===== config.mk =====
export PLATFORM = ihp-sg13g2
export DESIGN_NAME = rnd_bank_sampler_flat
export DESIGN_NICKNAME = d
export VERILOG_FILES = /design/src/rtl/rnd_bank_sampler_if.sv /design/src/rtl/rnd_bank_sampler.sv /design/src/flat_wrapper.sv
export SDC_FILE = /design/constraint.sdc
export NUM_CORES = 1
export LEC_CHECK = 0
export ABC_CLOCK_PERIOD_IN_PS = 1400
export BUFFER_PORTS_ARGS = -buffer_cell sg13g2_buf_2
export CAP_MARGIN = 20
export CORE_MARGIN = 20
export CORE_UTILIZATION = 40
export CTS_CLUSTER_DIAMETER = 60
export DETAILED_ROUTE_END_ITERATION = 8
export GPL_ROUTABILITY_DRIVEN = 1
export SYNTH_ARGS = -nofsm -noshare
export SYNTH_HDL_FRONTEND = slang
export SYNTH_SLANG_ARGS = --single-unit
export TNS_END_PERCENT = 30

===== constraint.sdc =====
create_clock -name clk -period 1.4 [get_ports clk]
set_input_delay 0.28 -clock clk [delete_from_list [all_inputs] [get_ports clk]]
set_output_delay 0.28 -clock clk [all_outputs]
set_load 0.005 [all_outputs]

===== src/rtl/rnd_bank_sampler_if.sv =====
// rnd_bank_sampler_if
//   Groups the requester handshake and the generator-bank control lines of
//   rnd_bank_sampler into one bundle.
//   Requester side : req (in to controller), ack, rdata, busy (out)
//   Bank side      : bank_freeze, bank_addr (out), bank_data (in)
//   modport slave  : the controller's view
//   modport master : the view of the environment (requesters + bank)
interface rnd_bank_sampler_if #(
    parameter int ADDR_W = 6
) ();
    logic [1:0]        req;
    logic [1:0]        ack;
    logic [15:0]       rdata;
    logic              busy;
    logic              bank_freeze;
    logic [ADDR_W-1:0] bank_addr;
    logic [15:0]       bank_data;

    modport slave (
        input  req,
        input  bank_data,
        output ack,
        output rdata,
        output busy,
        output bank_freeze,
        output bank_addr
    );

    modport master (
        output req,
        output bank_data,
        input  ack,
        input  rdata,
        input  busy,
        input  bank_freeze,
        input  bank_addr
    );
endinterface


===== src/rtl/rnd_bank_sampler.sv =====
// rnd_bank_sampler
//   Shares a bank of free-running random generators between two requesters.
//   A granted request freezes the bank, lets the gated outputs settle,
//   samples one entry, releases the bank, and repeats for MIX entries; the
//   XOR of the samples is returned with a one-cycle ack.
//   Ports:
//     clk  - rising-edge clock
//     rst  - asynchronous active-high reset
//     bus  - rnd_bank_sampler_if.slave (req/ack/rdata/busy, bank_freeze/
//            bank_addr/bank_data)
module rnd_bank_sampler #(
    parameter int RND_N  = 36,
    parameter int ADDR_W = $clog2(RND_N),
    parameter int SETTLE = 2,
    parameter int RUN    = 4,
    parameter int MIX    = 2
) (
    input  logic               clk,
    input  logic               rst,
    rnd_bank_sampler_if.slave  bus
);
    localparam int TMAX = (SETTLE > RUN) ? SETTLE : RUN;
    localparam int TW   = $clog2(TMAX + 1);
    localparam int CW   = $clog2(MIX + 1);

    localparam logic [ADDR_W-1:0] ADDR_LAST = ADDR_W'(RND_N - 1);
    localparam logic [TW-1:0]     SETTLE_LD = TW'(SETTLE - 1);
    localparam logic [TW-1:0]     RUN_LD    = TW'(RUN - 1);
    localparam logic [CW-1:0]     MIX_C     = CW'(MIX);

    typedef enum logic [2:0] {
        S_IDLE,
        S_FREEZE,
        S_SAMPLE,
        S_RELEASE,
        S_DONE
    } state_t;

    state_t            state_q, state_d;
    logic [TW-1:0]     timer_q, timer_d;
    logic [CW-1:0]     cnt_q, cnt_d;
    logic [15:0]       acc_q, acc_d;
    logic [ADDR_W-1:0] addr_q, addr_d;
    logic              gnt_q, gnt_d;
    logic              last_gnt_q, last_gnt_d;
    logic [1:0]        ack_q, ack_d;
    logic [15:0]       rdata_q, rdata_d;

    logic [15:0]       acc_new;
    logic [CW-1:0]     cnt_inc;

    always_ff @(posedge clk or posedge rst) begin
        if (rst) begin
            state_q    <= S_IDLE;
            timer_q    <= '0;
            cnt_q      <= '0;
            acc_q      <= '0;
            addr_q     <= '0;
            gnt_q      <= 1'b0;
            last_gnt_q <= 1'b1;   // requester 0 wins the first tie
            ack_q      <= '0;
            rdata_q    <= '0;
        end else begin
            state_q    <= state_d;
            timer_q    <= timer_d;
            cnt_q      <= cnt_d;
            acc_q      <= acc_d;
            addr_q     <= addr_d;
            gnt_q      <= gnt_d;
            last_gnt_q <= last_gnt_d;
            ack_q      <= ack_d;
            rdata_q    <= rdata_d;
        end
    end

    always_comb begin
        state_d    = state_q;
        timer_d    = timer_q;
        cnt_d      = cnt_q;
        acc_d      = acc_q;
        addr_d     = addr_q;
        gnt_d      = gnt_q;
        last_gnt_d = last_gnt_q;
        ack_d      = 2'b00;
        rdata_d    = rdata_q;
        acc_new    = acc_q ^ bus.bank_data;
        cnt_inc    = cnt_q + CW'(1);

        case (state_q)
            S_IDLE: begin
                if (bus.req != 2'b00) begin
                    // On a tie, the requester that did not win last time goes.
                    gnt_d   = (bus.req == 2'b11) ? ~last_gnt_q : bus.req[1];
                    acc_d   = '0;
                    cnt_d   = '0;
                    timer_d = SETTLE_LD;
                    state_d = S_FREEZE;
                end
            end
            S_FREEZE: begin
                if (timer_q == '0) begin
                    state_d = S_SAMPLE;
                end else begin
                    timer_d = timer_q - TW'(1);
                end
            end
            S_SAMPLE: begin
                acc_d  = acc_new;
                cnt_d  = cnt_inc;
                // Explicit compare so a non-power-of-2 bank wraps correctly.
                addr_d = (addr_q == ADDR_LAST) ? '0 : addr_q + ADDR_W'(1);
                if (cnt_inc == MIX_C) begin
                    // Register ack/rdata here so both appear in the DONE cycle.
                    ack_d[gnt_q] = 1'b1;
                    rdata_d      = acc_new;
                    state_d      = S_DONE;
                end else begin
                    timer_d = RUN_LD;
                    state_d = S_RELEASE;
                end
            end
            S_RELEASE: begin
                if (timer_q == '0) begin
                    timer_d = SETTLE_LD;
                    state_d = S_FREEZE;
                end else begin
                    timer_d = timer_q - TW'(1);
                end
            end
            S_DONE: begin
                last_gnt_d = gnt_q;
                state_d    = S_IDLE;
            end
            default: begin
                state_d = S_IDLE;
            end
        endcase
    end

    assign bus.ack         = ack_q;
    assign bus.rdata       = rdata_q;
    assign bus.busy        = (state_q != S_IDLE);
    assign bus.bank_freeze = (state_q == S_FREEZE) || (state_q == S_SAMPLE);
    assign bus.bank_addr   = addr_q;
endmodule


===== src/flat_wrapper.sv =====
// flat-port wrapper written by rule: the top's interface ports become plain ports
module rnd_bank_sampler_flat 
#(
    parameter int RND_N  = 36,
    parameter int ADDR_W = $clog2(RND_N),
    parameter int SETTLE = 2,
    parameter int RUN    = 4,
    parameter int MIX    = 2
)
  (clk, rst, bus_req, bus_bank_data, bus_ack, bus_rdata, bus_busy, bus_bank_freeze, bus_bank_addr);
  rnd_bank_sampler_if #(.ADDR_W(ADDR_W)) bus_i ();
  input  logic clk;
  input  logic rst;
  input wire logic [$bits(bus_i.req)-1:0] bus_req;
  input wire logic [$bits(bus_i.bank_data)-1:0] bus_bank_data;
  output wire logic [$bits(bus_i.ack)-1:0] bus_ack;
  output wire logic [$bits(bus_i.rdata)-1:0] bus_rdata;
  output wire logic [$bits(bus_i.busy)-1:0] bus_busy;
  output wire logic [$bits(bus_i.bank_freeze)-1:0] bus_bank_freeze;
  output wire logic [$bits(bus_i.bank_addr)-1:0] bus_bank_addr;
  assign bus_i.req = bus_req;
  assign bus_i.bank_data = bus_bank_data;
  assign bus_ack = bus_i.ack;
  assign bus_rdata = bus_i.rdata;
  assign bus_busy = bus_i.busy;
  assign bus_bank_freeze = bus_i.bank_freeze;
  assign bus_bank_addr = bus_i.bank_addr;
  rnd_bank_sampler #(.RND_N(RND_N), .ADDR_W(ADDR_W), .SETTLE(SETTLE), .RUN(RUN), .MIX(MIX)) u_core (.clk(clk), .rst(rst), .bus(bus_i));
endmodule

===== ihp-sg13g2_excerpts/config.mk =====
# Excerpt of ihp-sg13g2/config.mk
# The design's config.mk overrides what is set with ?=.
export DONT_USE_CELLS += \
sg13g2_lgcp_1 \
sg13g2_sighold \
sg13g2_slgcp_1 \
sg13g2_dfrbp_2
export IO_PLACER_V ?= Metal2
export IO_PLACER_H ?= Metal3
export CORE_MARGIN ?= 17.5
export PLACE_DENSITY ?= 0.65
export MIN_ROUTING_LAYER    ?= Metal2
export MAX_ROUTING_LAYER    ?= Metal5

===== ihp-sg13g2_excerpts/tech.lef =====
# Excerpt of ihp-sg13g2/lef/sg13g2_tech.lef
LAYER Metal1
  TYPE ROUTING ;
  DIRECTION HORIZONTAL ;
  PITCH 0.42 ;
  WIDTH 0.16 ;
END Metal1
LAYER Metal2
  TYPE ROUTING ;
  DIRECTION VERTICAL ;
  PITCH 0.48 ;
  WIDTH 0.20 ;
END Metal2
LAYER Metal3
  TYPE ROUTING ;
  DIRECTION HORIZONTAL ;
  PITCH 0.42 ;
  WIDTH 0.20 ;
END Metal3
LAYER Metal4
  TYPE ROUTING ;
  DIRECTION VERTICAL ;
  PITCH 0.48 ;
  WIDTH 0.20 ;
END Metal4
LAYER Metal5
  TYPE ROUTING ;
  DIRECTION HORIZONTAL ;
  PITCH 0.42 ;
  WIDTH 0.20 ;
END Metal5
# Excerpt of ihp-sg13g2/lef/sg13g2_stdcell.lef
SITE CoreSite
  CLASS CORE ;
  SIZE 0.48 BY 3.78 ;
END CoreSite

===== ihp-sg13g2_excerpts/setRC.tcl =====
# Excerpt of ihp-sg13g2/setRC.tcl
# Resistance in kohm and capacitance in pF, per um of wire. Final timing uses extracted values instead.
set_layer_rc -layer Metal2 -resistance 2.53519E-03 -capacitance 1.69121E-04
set_layer_rc -layer Metal3 -resistance 1.54329E-03 -capacitance 1.82832E-04
set_layer_rc -layer Metal4 -resistance 6.31424E-04 -capacitance 1.66454E-04
set_layer_rc -layer Metal5 -resistance 6.84051E-04 -capacitance 8.57431E-05
set_wire_rc -signal -resistance 2.07259E-03 -capacitance 1.73072E-04
set_wire_rc -clock -resistance 2.48603E-03 -capacitance 1.44812E-04

===== ihp-sg13g2_excerpts/cells.lib =====
/* Parts of the Liberty data used for synthesis and timing (excerpt, values as in the source).
   Cells: for some kinds of gate, the type with the most instances after synthesis (run 1). Some
   cells of the worst setup path after synthesis (run 1) are included. Some of that path's arcs have
   their delay table, in full. Of an arc's conditions, only those that set its delay on the path are
   kept. The other tables are samples, cut to their first index points. Other cells, attributes and
   tables are omitted. */
/* ihp-sg13g2/lib/sg13g2_stdcell_typ_1p20V_25C.lib */
library (sg13g2_stdcell_typ_1p20V_25C) {
  delay_model : table_lookup;
  capacitive_load_unit (1,pf);
  leakage_power_unit : "1pW";
  time_unit : "1ns";
  voltage_unit : "1V";
  nom_temperature : 25;
  nom_voltage : 1.2;
  operating_conditions (sg13g2_stdcell_typ_1p20V_25C) {
    process : 1;
    temperature : 25;
    voltage : 1.2;
  }
  power_lut_template (POWER_7x7ds1) {
    variable_1 : input_transition_time;
    variable_2 : total_output_net_capacitance;
  }
  lu_table_template (TIMING_DELAY_7x7ds1) {
    variable_1 : input_net_transition;
    variable_2 : total_output_net_capacitance;
  }
  power_lut_template (passive_POWER_7x1ds1) {
    variable_1 : input_transition_time;
  }
  cell (sg13g2_a21oi_2) {
    area : 14.5152;
    pin (Y) {
      direction : "output";
      function : "!((A1*A2)+B1)";
      max_capacitance : 0.6;
      timing () {
        related_pin : "B1";
        timing_sense : negative_unate;
        timing_type : combinational;
        when : "(A1 * !A2)";
        cell_rise (TIMING_DELAY_7x7ds1) {
          index_1 ("0.0186, 0.0966, 0.174, 0.3294, 0.6408, 1.263, 2.5074");
          index_2 ("0.001, 0.0468, 0.078, 0.1296, 0.216, 0.36, 0.6");
          values ( \
            "0.0401992, 0.177198, 0.267732, 0.416975, 0.666553, 1.08196, 1.77466", \
            "0.0660543, 0.212434, 0.303201, 0.452871, 0.702881, 1.11871, 1.81278", \
            "0.0811689, 0.246335, 0.338157, 0.487712, 0.737717, 1.15453, 1.84717", \
            "0.101726, 0.305888, 0.406276, 0.560024, 0.810386, 1.22611, 1.91903", \
            "0.129708, 0.396979, 0.519972, 0.694218, 0.957056, 1.37613, 2.06865", \
            "0.166471, 0.522301, 0.680492, 0.899651, 1.20706, 1.66057, 2.36242", \
            "0.214104, 0.6855, 0.900527, 1.18816, 1.58371, 2.13, 2.91472" \
          );
        }
      }
    }
    pin (A1) {
      direction : "input";
      capacitance : 0.00581304;
    }
    pin (A2) {
      direction : "input";
      capacitance : 0.00608028;
    }
    pin (B1) {
      direction : "input";
      capacitance : 0.00564011;
    }
  }
  cell (sg13g2_dfrbpq_1) {
    area : 48.9888;
    cell_leakage_power : 510.516;
    pin (Q) {
      direction : "output";
      function : "IQ";
      max_capacitance : 0.3;
      timing () {
        related_pin : "CLK";
        timing_sense : non_unate;
        timing_type : rising_edge;
        cell_rise (TIMING_DELAY_7x7ds1) {
          index_1 ("0.0186, 0.0966, 0.174, 0.3294, 0.6408, 1.263, 2.5074");
          index_2 ("0.001, 0.0234, 0.039, 0.0648, 0.108, 0.18, 0.3");
          values ( \
            "0.156312, 0.221556, 0.264872, 0.336742, 0.456284, 0.655461, 0.98727", \
            "0.193883, 0.259702, 0.303134, 0.374646, 0.494267, 0.693571, 1.02603", \
            "0.219552, 0.28525, 0.328671, 0.400172, 0.519756, 0.718981, 1.05283", \
            "0.258003, 0.323679, 0.367198, 0.438686, 0.558207, 0.75734, 1.0894", \
            "0.313349, 0.378983, 0.422406, 0.494019, 0.613563, 0.812697, 1.14462", \
            "0.389671, 0.455303, 0.498808, 0.570266, 0.689911, 0.889149, 1.22102", \
            "0.492522, 0.55849, 0.601935, 0.673454, 0.793027, 0.992345, 1.32417" \
          );
        }
      }
    }
    pin (CLK) {
      direction : "input";
      capacitance : 0.00276968;
      internal_power () {
        rise_power (passive_POWER_7x1ds1) {
          index_1 ("0.0186, 0.0966");
          values ( \
            "0.0110468, 0.0106605" \
          );
        }
      }
    }
    pin (D) {
      direction : "input";
      capacitance : 0.00141962;
    }
    pin (RESET_B) {
      direction : "input";
      capacitance : 0.00508666;
    }
    ff (IQ,IQN) {
      clear : "RESET_B'";
      clocked_on : "CLK";
      next_state : "D";
    }
  }
  cell (sg13g2_nand2_1) {
    area : 7.2576;
    cell_leakage_power : 81.2456;
    pin (Y) {
      direction : "output";
      function : "!(A*B)";
      max_capacitance : 0.3;
    }
    pin (A) {
      direction : "input";
      capacitance : 0.00288593;
    }
    pin (B) {
      direction : "input";
      capacitance : 0.00297812;
    }
  }
  cell (sg13g2_nor3_2) {
    area : 16.3296;
    pin (Y) {
      direction : "output";
      function : "!(A+B+C)";
      max_capacitance : 0.6;
      timing () {
        related_pin : "B";
        timing_sense : negative_unate;
        timing_type : combinational;
        cell_rise (TIMING_DELAY_7x7ds1) {
          index_1 ("0.0186, 0.0966, 0.174, 0.3294, 0.6408, 1.263, 2.5074");
          index_2 ("0.001, 0.0468, 0.078, 0.1296, 0.216, 0.36, 0.6");
          values ( \
            "0.0646975, 0.269395, 0.406645, 0.633352, 1.01275, 1.64505, 2.69874", \
            "0.0892436, 0.298488, 0.43628, 0.663492, 1.04352, 1.67575, 2.72967", \
            "0.103805, 0.324675, 0.46273, 0.689967, 1.07028, 1.70316, 2.75697", \
            "0.121817, 0.374676, 0.516109, 0.744561, 1.12484, 1.75806, 2.81241", \
            "0.144463, 0.459076, 0.61494, 0.853322, 1.23753, 1.87139, 2.92623", \
            "0.178861, 0.584793, 0.771326, 1.04058, 1.44919, 2.09473, 3.1501", \
            "0.233236, 0.762208, 1.00207, 1.33103, 1.8054, 2.50736, 3.5984" \
          );
        }
      }
    }
    pin (A) {
      direction : "input";
      capacitance : 0.00575969;
    }
    pin (B) {
      direction : "input";
      capacitance : 0.0057518;
    }
    pin (C) {
      direction : "input";
      capacitance : 0.00557185;
    }
  }
  cell (sg13g2_o21ai_1) {
    area : 9.072;
    cell_leakage_power : 126.64;
    pin (Y) {
      direction : "output";
      function : "!((A1+A2)*B1)";
      max_capacitance : 0.3;
      internal_power () {
        related_pin : "B1";
        rise_power (POWER_7x7ds1) {
          index_1 ("0.0186, 0.0966, 0.174");
          index_2 ("0.001, 0.0234, 0.039");
          values ( \
            "0.00172614, 0.00224959, 0.00224182", \
            "0.00156982, 0.00200902, 0.00204874", \
            "0.00172095, 0.00186158, 0.00200056" \
          );
        }
      }
    }
    pin (A1) {
      direction : "input";
      capacitance : 0.00337155;
    }
    pin (A2) {
      direction : "input";
      capacitance : 0.0033406;
    }
    pin (B1) {
      direction : "input";
      capacitance : 0.00320963;
    }
  }
}

### Yosys cells after proc, flatten, opt, wreduce, memory -nomap -nowiden

Cells that the tools add are included.
Widths: inputs -> output; s select.

* input port bits: 20
* flip-flop bits (word level): 50
* logic and storage cells: 60
* output and inout port bits: 26

* magnitude comparators: 2
* equal/unequal tests: 12
* reduce and logical (&&, ||, !) cells: 13
* bitwise gates (word level): 2
* multiplexer cells: 19
* add/subtract/negate cells: 3

Operators by type and width (count)
* $pmux 16 s2: 1
* $pmux 3 s4: 2
* $mux 3: 7
* $mux 16: 1
* $xor 16x16->16: 1
* $add 6x1->6 const B: 1
* $eq 3x2->1 const B: 2
* $eq 6x6->1 const B: 1
* $logic_not 3->1: 2
* $mux 2: 3
* $mux 6: 1
* $ne 2x1->1 const B: 3
* $reduce_and 2->1: 3
* $eq 2x2->1 const B: 2
* $ne 2x2->1 const B: 2
* $pmux 2 s2: 1
* $reduce_and 4->1: 1
* $reduce_bool 2->1: 2
* $reduce_bool 4->1: 1
* $eq 3x1->1 const B: 1
* $eq 3x3->1 const B: 1
* $reduce_and 3->1: 1
* $reduce_bool 3->1: 1
* $sub 3x1->3 const B: 1
* 8 further kinds: 9

### Depth between registers and ports, before layout

Gate-level depths: netlist (run 1).

* word-level depth: 6
* depth in mapped cells: 7
* mapped depth without buffers: 4

### Worst setup path after synthesis (run 1)

OpenSTA, ideal clock, no wires.

* path kind: reg-to-reg
* start: register u_core.state_q[1]
* end: register u_core.rdata_q[0], in the netlist u_core.bus.rdata[0]
* data required time: 1.279 ns
* path buffers: 2
* period minus slack after synthesis: 0.966 ns
* setup slack: 0.434 ns
* arrival time: 0.845 ns
* setup time: 0.121 ns
* cell stages (with the launch flop): 7
* cell sequence: dfrbpq_1 > buf_8 > nand2b_2 > nor3_2 > buf_8 > nor2_2 > a21oi_2

* cells in the longest elaborated chain, start to end: 2

Ends and longest elaborated chain
* start: declaration: RTL line rnd_bank_sampler.sv:39 `state_t state_q, state_d;`
* start signal: assignment: RTL line rnd_bank_sampler.sv:64 `state_q <= state_d;`
* $eq 3x2->1: RTL line rnd_bank_sampler.sv:89 `case (state_q)`
* $reduce_and 2->1 (no source line)
* end signal: assignment: RTL line rnd_bank_sampler.sv:72 `rdata_q <= rdata_d;`
* end: declaration: RTL line rnd_bank_sampler.sv:47 `logic [15:0] rdata_q, rdata_d;`

No other way between the ends.
A chain may end at the register's enable or synchronous reset.

### Final worst setup path (run 1)

* start: register u_core.state_q[2]
* end: output bus_busy

* cells in the longest elaborated chain, start to end: 1

Ends and longest elaborated chain
* $reduce_bool 3->1: RTL line rnd_bank_sampler.sv:142 `assign bus.busy = (state_q != S_IDLE);`
* end: declaration: RTL line flat_wrapper.sv:18 `output wire logic [$bits(bus_i.busy)-1:0] bus_busy;`

No other way between the ends.

### Use of the excerpt's cells after synthesis (run 1)

Cells by type
* dfrbpq_1: count 50, total area 2449.4 um^2
* o21ai_1: count 38, total area 344.7 um^2
* nand2_1: count 23, total area 166.9 um^2
* a21oi_2: count 10, total area 145.2 um^2
* nor3_2: count 1, total area 16.3 um^2
* types not in the excerpt (21): count 122, total area 1288.2 um^2
* all cells: count 244, total area 4410.8 um^2

### Cell delays on the worst setup path before layout (run 1)

OpenSTA, ideal clock, no wires.

* path kind: reg-to-reg
* clock arrival at the launching flip-flop: 0.0000 ns

Arcs
* dfrbpq_1: timing arc CLK to Q, transitions rise to rise, input transition 0.0000 ns, fanout 1, output load 0.0087 pF, cell delay 0.1698 ns
* buf_8: timing arc A to X, transitions rise to rise, input transition 0.0467 ns, fanout 10, output load 0.0331 pF, cell delay 0.0822 ns
* nand2b_2: timing arc B to Y, transitions rise to fall, input transition 0.0311 ns, fanout 4, output load 0.0168 pF, cell delay 0.0671 ns
* nor3_2: timing arc B to Y, transitions fall to rise, input transition 0.0644 ns, fanout 9, output load 0.0441 pF, cell delay 0.2742 ns
* buf_8: timing arc A to X, transitions rise to rise, input transition 0.3060 ns, fanout 10, output load 0.0575 pF, cell delay 0.1727 ns
* nor2_2: timing arc B to Y, transitions rise to fall, input transition 0.0530 ns, fanout 1, output load 0.0055 pF, cell delay 0.0355 ns
* a21oi_2: timing arc B1 to Y, transitions fall to rise, input transition 0.0267 ns, fanout 1, output load 0.0014 pF, cell delay 0.0441 ns

* arrival time: 0.8454 ns
* data required time: 1.2793 ns
* setup slack: 0.4338 ns

==> results of run 1 <==
==> worst max-delay path: stages, from the launching register on <==
cell	delay, ps
dfrbpq_1	260
buf_1	130
nor3_1	190
inv_1	70
buf_2	90
==> power groups by stage <==
stage / Combinational [W] / Clock, W / Sequential (W)
floorplan: 0.000823 / 0 / 0.00291
global placement: 0.00121 / 0 / 0.00295
detailed placement: 0.00123 / 0 / 0.00297
CTS: 0.00124 / 0.000589 / 0.00295
global route: 0.00137 / 0.000636 / 0.00298
finish: 0.00122 / 0.000566 / 0.00294
==> layout make-up <==
| class | count | area [um^2] |
|---|---|---|
| multi-input cells | 173 | 1750 |
| repair buffers | 74 | 662 |
| fillers | 644 | 5610 |
| flip-flops and latches | 50 | 2450 |
| clock inverters | 6 | 32.7 |
| inverters | 8 | 43.5 |
| clock buffers | 9 | 131 |
==> layer usage <==
metal	track usage, %	share of wire (%)
Metal4	0	1.7
Metal2	12.4	53
Metal3	8.05	45
Metal5	0	0
==> worst paths after layout <==
path                              startpoint                       to  slack [ps]  depth (start not counted)
max                        u_core.state_q[2]                 bus_busy         160                          4
min                         bus_bank_data[3]          u_core.acc_q[3]         230                          3
max reg2reg                u_core.state_q[1]          u_core.acc_q[2]         240                          5
min reg2reg                u_core.timer_q[2]        u_core.timer_q[2]         280                          2
max in group asynchronous                rst  u_core.bus.bank_addr[1]         600                          4
min in group asynchronous                rst      u_core.bus.rdata[9]         400                          2
==> state kept, by name, summed over array words and instances (netlist names) <==
signal                count
u_core.state_q            3
u_core.cnt_q              2
u_core.bus.rdata         16
u_core.bus.ack            2
u_core.last_gnt_q         1
u_core.bus.bank_addr      6
u_core.gnt_q              1
u_core.acc_q             16
u_core.timer_q            3
==> synthesized netlist by cell type <==
| library cell | number |
|---|---|
| inv_1 | 8 |
| xor2_1 | 2 |
| nor4_2 | 1 |
| or2_1 | 1 |
| o21ai_1 | 38 |
| a221oi_1 | 1 |
| nor2_1 | 10 |
| nor2b_1 | 2 |
| mux2_1 | 1 |
| nor2_2 | 11 |
| and2_1 | 4 |
| nand2b_1 | 4 |
| a21o_1 | 2 |
| or3_1 | 2 |
| buf_8 | 4 |
| a21oi_2 | 10 |
| nor3_2 | 1 |
| a22oi_1 | 1 |
| nand2_1 | 23 |
| a21oi_1 | 19 |
| xnor2_1 | 18 |
| dfrbpq_1 | 50 |
| nand2b_2 | 1 |
| nor3_1 | 21 |
| buf_1 | 4 |
| buf_2 | 5 |
==> cells by family (layout without fill, tap and decap cells) <==
| family | after synthesis | after routing | share of synthesized area (%) |
|---|---|---|---|
| DFF | 50 | 50 | 55.5 |
| muxes | 1 | 1 | 0.411 |
| xor gates and xnor gates | 20 | 20 | 6.58 |
| buffers and inverters | 21 | 97 | 4.81 |
| AOI/OAI and AO/OA | 71 | 71 | 16.2 |
| and+or+nand+nor | 81 | 81 | 16.5 |
==> metrics by stage <==
stage	setup slack, ps	total power (W)	utilization, %	instances
2_1_floorplan	37.6	0.00374	-	244
3_3_place_gp	173	0.00417	45.9	305
3_5_place_dp	145	0.00420	45.9	305
4_1_cts	146	0.00478	47.5	320
5_1_grt	77.9	0.00498	47.5	320
6_report	156	0.00472	47.5	320
==> results.ini, run 1 <==
[timing]
tightest_slew_ps = 355
hold_viol = 0
fin_hold_ws_ps = 229
fin_skew_ps = 3.86
fmaxAchievable_mhz = 804
rsz0062_at_grt = no
min_period_ps = 1240
fanout_violations = 0
setup_violations = 0
relSlewSlack_pct = 85.9
drv_slew = 0
fin_tns_setup_ps = 0
finalCritPeriodShare_pct = 88.8

[logic_synthesis]
syn_area_um2 = 4410
synth.top_cell.area_share_pct = 55.5
synth_top_area_cell = dfrbpq_1
syn_area_per_cell_um2 = 18.1
syn_inst = 244
yosysUniqueCellTypes = 26
yosys_register_bits = 50
yosysWarnings = 1
yosys-top-cells-area = dfrbpq_1 56%, o21ai_1 7.8%, xnor2_1 5.9%
syn_nets = 264
ys_seq_area_share_pct = 55.5

[cells_and_area]
final_common_cell = buf_2
area_growth_pct = 14.9
layout.nets = 336
drive_above_1_share_pct = 26.9
diodes = 0
final_cell_mix = 51 x buf_2, 50 x dfrbpq_1, 38 x o21ai_1, 23 x nand2_1
fin_area_um2 = 5070

[worst_setup_path]
arrival_ps = 960
critPathLaunchType = register
path_class = reg2out
worstSetupEndpointType = output port
critPathMaxFanout = 8
required_ps = 1120

[power_and_ir_drop]
swShare_pct = 25.1
seq_power_share_pct = 62.3
pwr-share-comb_pct = 25.7
p_sw_w = 0.00119
clockPowerShare_pct = 12.0
leakagePower_nw = 372
vdd_drop_max_mv = 6.80
p_int_w = 0.00353
p_per_area_nw_per_um2 = 932

[cts]
cts_buffer_depth = 2
clock_latency_ps = 230
cts_num_sinks = 50
clkTransAtPathRegs_ps = 50
htreeDepth = 3
postCtsSetupRepairBufs = 0
post_cts_resized = 0
root_buffer = buf_4
numCtsBuffers = 9
cts_tree = built
holdBufCountCts = 0

[route]
wl_metal3_mm = 3.37
drt-total-wl_mm = 7.43
viasPerCell = 5.86
post_drt_wl_per_cell_um = 23.2
via_count = 1875
wl_metal2_mm = 3.93
drtAntennaViolNets = 0
drc = 0
wl_metal4_um = 128
drtIter0Drc = 138
firstDrtPassIters = 4

[grt]
gr-total-overflow = 0
track_usage_pct = 4.97
grt_pass1_vias = 1943
grt_pass1_wl_mm = 11.8
grt_max_degree = 9
antenna_found_initial = 0

[floorplanning]
fp.dieW_um = 145
initial_core_util_pct = 41.3
die_h_um = 145
die-area_um2 = 21000
nWellTaps = 0
ios = 46
row_count = 27
core-area_um2 = 10700

[place]
globalplace.congestion = 0.524
io_buffers = 45
placed_cell_area_um2 = 4900
hpwl_mm = 5.71

[hold_path]
holdCritPathClass = in2reg

[flow_run]
drv_cap = 0

[outcome]
outcome = completed

No activity file was read; power rests on OpenSTA's default activity.
==> run 2, diff against run 1 <==
--- a/config.mk
+++ b/config.mk
@@ -5,6 +5,7 @@
 export SDC_FILE = /design/constraint.sdc
 export NUM_CORES = 1
 export LEC_CHECK = 0
+export ABC_AREA = 1
 export ABC_CLOCK_PERIOD_IN_PS = 1400
 export BUFFER_PORTS_ARGS = -buffer_cell sg13g2_buf_2
 export CAP_MARGIN = 20
==> run 2 against run 1 <==
Against the previous run:
- design area is 6.3% lower
- non-clock buffer count is 9 lower
- sequential power is 1% lower
- wire length is 12% lower
- critical path type unchanged
- highest routed layer unchanged
==> results.ini, run 2 <==
[logic_synthesis]
yosys_register_bits = 50  ; unchanged
yosysUniqueCellTypes = 19  ; was 26
synth_top_area_cell = dfrbpq_1  ; unchanged
ys.flop_type = dfrbpq_1  ; unchanged
ys_seq_area_share_pct = 60.3  ; was 55.5%
synth.top_cell.area_share_pct = 60.3  ; was 55.5%
yosysWarnings = 1  ; unchanged
syn_nets = 239  ; was 264
syn_area_per_cell_um2 = 18.6  ; was 18.1 um^2
syn_area_um2 = 4060  ; was 4410 um^2
synthTopCellsByCount = 50 x dfrbpq_1, 34 x nand2_1, 32 x inv_1  ; was 50 x dfrbpq_1, 38 x o21ai_1, 23 x nand2_1
yosys-top-cells-area = dfrbpq_1 60%, mux2_1 7.1%, nand2_1 6.1%  ; was dfrbpq_1 56%, o21ai_1 7.8%, xnor2_1 5.9%
syn_inst = 219  ; was 244
post-synth-top-count-cell = dfrbpq_1  ; unchanged

[grt]
antenna_found_initial = 0  ; unchanged
grt_pass1_wl_mm = 10.1  ; was 11.8 mm
grt_pass1_vias = 1658  ; was 1943
grt_max_degree = 9  ; unchanged
gr-total-overflow = 0  ; unchanged
track_usage_pct = 4.71  ; was 4.97%

[timing]
tightest_slew_ps = 241  ; was 355 ps
hold_viol = 0  ; unchanged
fanout_violations = 0  ; unchanged
rsz0062_at_grt = no  ; unchanged
finalCritPeriodShare_pct = 84.7  ; was 88.8%
drv_slew = 0  ; unchanged
fin_hold_ws_ps = 229  ; about the same
min_period_ps = 1190  ; was 1240 ps
fin_tns_setup_ps = 0  ; unchanged
fin_skew_ps = 5.40  ; was 3.86 ps
fmaxAchievable_mhz = 844  ; was 804 MHz
setup_ws_ps = 215  ; was 156 ps
relSlewSlack_pct = 90.4  ; was 85.9%
setup_violations = 0  ; unchanged

[cts]
clock_latency_ps = 230  ; about the same
postCtsSetupRepairBufs = 0  ; unchanged
cts_num_sinks = 50  ; unchanged
post_cts_resized = 0  ; unchanged
clkTransAtPathRegs_ps = 50  ; about the same
cts_buffer_depth = 2  ; unchanged
numCtsBuffers = 9  ; unchanged
root_buffer = buf_4  ; unchanged
holdBufCountCts = 0  ; unchanged
htreeDepth = 3  ; unchanged
cts_tree = built  ; unchanged

[worst_setup_path]
required_ps = 1120  ; about the same
worstSetupEndpointType = output port  ; unchanged
arrival_ps = 910  ; was 960 ps
critPathLaunchType = register  ; unchanged
path_class = reg2out  ; unchanged
critPathMaxFanout = 4  ; was 8

[place]
placed_cell_area_um2 = 4580  ; was 4900 um^2
globalplace.congestion = 0.500  ; was 0.524
place_inst = 279  ; was 305
hpwl_mm = 5.19  ; was 5.71 mm
io_buffers = 45  ; unchanged
pre_cts_ws_ps = 271  ; was 145 ps

[floorplanning]
die-area_um2 = 19800  ; was 21000 um^2
initial_core_util_pct = 42.9  ; was 41.3%
die_h_um = 141  ; was 145 um
fp.dieW_um = 141  ; was 145 um
core-area_um2 = 9480  ; was 10700 um^2
ios = 46  ; unchanged
nWellTaps = 0  ; unchanged
row_count = 25  ; was 27

[route]
drtAntennaViolNets = 0  ; unchanged
drc = 0  ; unchanged
drt-total-wl_mm = 6.57  ; was 7.43 mm
viasPerCell = 5.34  ; was 5.86
post_drt_wl_per_cell_um = 22.3  ; was 23.2 um
drtIter0Drc = 65  ; was 138
via_count = 1569  ; was 1875
firstDrtPassIters = 4  ; unchanged

[power_and_ir_drop]
swShare_pct = 23.1  ; was 25.1%
seq_power_share_pct = 63.7  ; was 62.3%
p_per_area_nw_per_um2 = 960  ; was 932 nW/um^2
p_sw_w = 0.00105  ; was 0.00119 W
vdd_drop_max_mv = 8.73  ; was 6.80 mV
pwr-share-comb_pct = 24.0  ; was 25.7%
clockPowerShare_pct = 12.3  ; was 12.0%
p_int_w = 0.00350  ; was 0.00353 W
leakagePower_nw = 318  ; was 372 nW

[outcome]
outcome = completed  ; unchanged

[cells_and_area]
final_common_cell = dfrbpq_1  ; was buf_2
n_fill_cell = 557  ; was 644
drive_above_1_share_pct = 20.4  ; was 26.9%
multi_input_area_um2 = 1370  ; was 1750 um^2
area_growth_pct = 16.8  ; was 14.9%
diodes = 0  ; unchanged
area.sequential_um2 = 2450  ; unchanged
layout.nets = 310  ; was 336
final_cell_mix = 50 x dfrbpq_1, 46 x buf_2, 38 x inv_1, 34 x nand2_1, 23 x o21ai_1  ; was 51 x buf_2, 50 x dfrbpq_1, 38 x o21ai_1, 23 x nand2_1
final_cells = 294  ; was 320
fin_area_um2 = 4750  ; was 5070 um^2

[hold_path]
holdCritPathClass = in2reg  ; unchanged

[flow_run]
drv_cap = 0  ; unchanged

==> run 2: critical path, stage by stage (launching register included) <==
cell      delay [ps]
dfrbpq_1         210
inv_1             80
nor3_1           170
nor2_1           100
inv_1             40
buf_2             70
==> run 2: power groups by stage <==
stage / logic (W) / clock network [W] / registers (W)
2_1_floorplan: 0.000698 / 0 / 0.00290
3_3_place_gp: 0.00110 / 0 / 0.00294
3_5_place_dp: 0.00111 / 0 / 0.00294
4_1_cts: 0.00112 / 0.000581 / 0.00291
5_1_grt: 0.00124 / 0.000623 / 0.00294
6_report: 0.00109 / 0.000562 / 0.00290
==> run 2: cells by family (layout without fill, tap and decap cells) <==
family / count (synthesis) / in the layout / synth area share (%)
simple gates: 63 / 63 / 12.1
flops: 50 / 50 / 60.3
buf+inv: 37 / 112 / 5.94
compound gates: 33 / 33 / 7.41
xor+xnor: 20 / 20 / 7.14
mux: 16 / 16 / 7.14
==> run 2: stage by stage <==
stage | total power [W] | utilization (%)
floorplan | 0.00360 | -
global placement | 0.00404 | 48.3
detailed placement | 0.00405 | 48.3
CTS | 0.00461 | 50.1
global route | 0.00481 | 50.1
finish | 0.00455 | 50.1
==> run 2: routing by layer <==
| layer | GRT usage, % | routed length [um] |
|---|---|---|
| Metal2 | 10.9 | 3270 |
| Metal4 | 0 | 28 |
| Metal3 | 8.21 | 3270 |
| Metal5 | 0 | 0 |
==> run 2: area by class of cell <==
type	instances	area share, %
Clock buffer	9	2.75
Timing Repair Buffer	65	12.3
Multi-Input combinational cell	132	28.9
Inverter	32	3.67
Sequential cell	50	51.6
Clock inverter	6	0.688
==> run 2: final timing paths <==
kind / from / to / slack, ps / cells past startpoint
worst max-delay path: u_core.state_q[0] / bus_bank_freeze / 210 / 5
worst min-delay path: bus_req[1] / u_core.gnt_q / 230 / 3
worst max register to register: u_core.state_q[2] / u_core.acc_q[0] / 300 / 5
worst min register to register: u_core.timer_q[2] / u_core.timer_q[2] / 290 / 2
max in group asynchronous: rst / u_core.bus.ack[0] / 660 / 4
min in group asynchronous: rst / u_core.acc_q[8] / 400 / 2
==> run 3, diff against run 2 <==
--- a/config.mk
+++ b/config.mk
@@ -5,8 +5,8 @@
 export SDC_FILE = /design/constraint.sdc
 export NUM_CORES = 1
 export LEC_CHECK = 0
-export ABC_AREA = 1
-export ABC_CLOCK_PERIOD_IN_PS = 1400
+export ABC_AREA = 0
+export ABC_CLOCK_PERIOD_IN_PS = 1100
 export BUFFER_PORTS_ARGS = -buffer_cell sg13g2_buf_2
 export CAP_MARGIN = 20
 export CORE_MARGIN = 20
==> constraint.sdc (replaced) <==
create_clock -name clk -period 1.1 [get_ports clk]
set_input_delay 0.22 -clock clk [delete_from_list [all_inputs] [get_ports clk]]
set_output_delay 0.22 -clock clk [all_outputs]
set_load 0.005 [all_outputs]
==> run 3 against run 2 <==
Against the previous run:
- total power is 35% higher
- design area grew 10%
- clock power rose by 30%
- via count grew 20%
- count of clock-buffer cells in the layout did not move
- highest routed layer unchanged
==> results.ini, run 3 (synthesized netlist as in run 1, its figures left out) <==
[grt]
antenna_found_initial = 0  ; unchanged
track_usage_pct = 5.11  ; was 4.71%
gr-total-overflow = 0  ; unchanged
grt_pass1_wl_mm = 12.1  ; was 10.1 mm
grt_pass1_vias = 1961  ; was 1658
grt_max_degree = 9  ; unchanged

[cells_and_area]
diodes = 0  ; unchanged
multi_input_area_um2 = 1750  ; was 1370 um^2
fin_area_um2 = 5230  ; was 4750 um^2
drive_above_1_share_pct = 30.3  ; was 20.4%
area_growth_pct = 18.7  ; was 16.8%
fin_util_pct = 49.0  ; was 50.1%
area.sequential_um2 = 2450  ; about the same
final_cell_mix = 52 x buf_2, 48 x dfrbpq_1, 38 x o21ai_1, 23 x nand2_1, 21 x nor3_1  ; was 50 x dfrbpq_1, 46 x buf_2, 38 x inv_1, 34 x nand2_1, 23 x o21ai_1
n_fill_cell = 630  ; was 557
layout.nets = 343  ; was 310
final_cells = 327  ; was 294
final_common_cell = buf_2  ; was dfrbpq_1

[hold_path]
holdCritPathClass = in2reg  ; unchanged
hold_depth = 3  ; unchanged
hp-start = bus_bank_data[6]  ; was bus_req[1]
whs_endpoint = u_core.acc_q[6]  ; was u_core.gnt_q

[worst_setup_path]
critPathBufInv = 3  ; unchanged
r2r_setup_slack_ps = 90  ; was 300 ps
arrival_ps = 850  ; was 910 ps
worstSetupEndpointType = output port  ; unchanged
rr_worst_depth = 7  ; was 5
crit_chain = buf_8 -> buf_2 -> nand2b_1 -> a21oi_2 -> buf_2  ; was inv_1 -> nor3_1 -> nor2_1 -> inv_1 -> buf_2
critPathMaxFanout = 6  ; was 4
path_delay_family = buffers and inverters  ; was simple AND/OR/NAND/NOR gates
crit_top_cell = buf_2  ; was inv_1
required_ps = 880  ; was 1120 ps
reg2reg_from = u_core.state_q[0]  ; was u_core.state_q[2]
slowest_delay_ps = 200  ; was 210 ps
path_class = reg2out  ; unchanged
r2r-end = u_core.acc_q[0]  ; unchanged
worst_path_max_delay_cell = dfrbpq_2  ; was dfrbpq_1
critPathLaunchType = register  ; unchanged

[timing]
rsz0062_at_grt = yes  ; was no
relSlewSlack_pct = 91.5  ; was 90.4%
min_period_ps = 1070
fanout_violations = 0  ; unchanged
tightest_slew_ps = 214  ; was 241 ps
fin_skew_ps = 3.62  ; was 5.40 ps
drv_slew = 0  ; unchanged
setup_violations = 0  ; unchanged
finalCritPeriodShare_pct = 97.1
fin_tns_setup_ps = 0  ; unchanged
hold_viol = 0  ; unchanged
setup_ws_ps = 32.1  ; was 215 ps
fmaxAchievable_mhz = 936

[floorplanning]
nWellTaps = 0  ; unchanged
fp.dieW_um = 145  ; was 141 um
ios = 46  ; unchanged
die_h_um = 145  ; was 141 um
row_count = 27  ; was 25
initial_core_util_pct = 41.3  ; was 42.9%
die-area_um2 = 21000  ; was 19800 um^2
core-area_um2 = 10700  ; was 9480 um^2

[place]
io_buffers = 45  ; unchanged
globalplace.congestion = 0.519  ; was 0.500
pre_cts_ws_ps = 27.8  ; was 271 ps
hpwl_mm = 5.88  ; was 5.19 mm
placed_cell_area_um2 = 5020  ; was 4580 um^2
place_inst = 309  ; was 279

[route]
drtAntennaViolNets = 0  ; unchanged
post_drt_wl_per_cell_um = 23.6  ; was 22.3 um
via_count = 1888  ; was 1569
drtIter0Drc = 73  ; was 65
viasPerCell = 5.77  ; was 5.34
drc = 0  ; unchanged
drt-total-wl_mm = 7.71  ; was 6.57 mm
firstDrtPassIters = 4  ; unchanged

[power_and_ir_drop]
leakagePower_nw = 368  ; was 318 nW
p_per_area_nw_per_um2 = 1170  ; was 960 nW/um^2
vdd_drop_max_mv = 7.08  ; was 8.73 mV

[cts]
htreeDepth = 3  ; unchanged
cts_buffer_depth = 2  ; unchanged
root_buffer = buf_4  ; unchanged
cts_tree = built  ; unchanged
cts_num_sinks = 50  ; unchanged
holdBufCountCts = 0  ; unchanged
clock_latency_ps = 240  ; was 230 ps
numCtsBuffers = 9  ; unchanged
clkTransAtPathRegs_ps = 50  ; about the same

[outcome]
outcome = completed  ; unchanged

[flow_run]
drv_cap = 0  ; unchanged

run 3: metrics by stage:
stage               hold WS (ps)  total power [W]
floorplan                    252          0.00475
global placement             269          0.00535
detailed placement           268          0.00541
CTS                          151          0.00618
global route                 147          0.00650
finish                       165          0.00615
run 3: how the worst max path moves through the flow:
stage / from / end / slack [ps] / cells past startpoint
4_1_cts: u_core.state_q[0] / bus_bank_freeze / 0.4 / 5
5_1_grt: u_core.state_q[2] / bus_busy / -40 / 3
2_1_floorplan: u_core.state_q[1] / u_core.bus.rdata[0] / 130 / 6
3_5_place_dp: bus_req[0] / u_core.acc_q[11] / 30 / 6
6_report: u_core.state_q[0] / bus_bank_freeze / 30 / 5
3_3_place_gp: bus_req[0] / u_core.acc_q[10] / 80 / 6
run 3: timing repair:
action,CTS,global route
resized for setup,5,3
cloned,0,0
endpoints found under the setup margin,2,2
setup buffers,0,3
pin swaps,1,1
run 3: report_power, final:
part / switching, W / total [W] / internal (W)
clock network: 0.000413 / 0.000731 / 0.000318
registers: 0.000329 / 0.00374 / 0.00341
logic: 0.000820 / 0.00168 / 0.000858
run 3: cell type report:
| type | instances | share of cell area, % |
|---|---|---|
| flip-flops and latches | 50 | 46.9 |
| multi-input cells | 173 | 33.5 |
| repair buffers | 81 | 15.6 |
| clock buffers | 9 | 2.50 |
| inverters | 8 | 0.867 |
| clock inverters | 6 | 0.624 |
run 3: per-layer routing:
| metal | share of wire (%) | track usage, % | routed length (um) | vias up |
|---|---|---|---|---|
| Metal1 | - | - | - | 1033 |
| Metal4 | 0.75 | 0 | 58 | 0 |
| Metal2 | 55 | 12.8 | 4250 | 842 |
| Metal5 | 0 | 0 | 0 | - |
| Metal3 | 44 | 8.21 | 3400 | 13 |
run 3: worst reg2reg max path, stage delays in order (launching register included):
cell and delay, ps:
dfrbpq_2 200, buf_8 80, buf_1 80, nor2_1 90
o21ai_1 90, buf_2 150, o21ai_1 130, o21ai_1 70
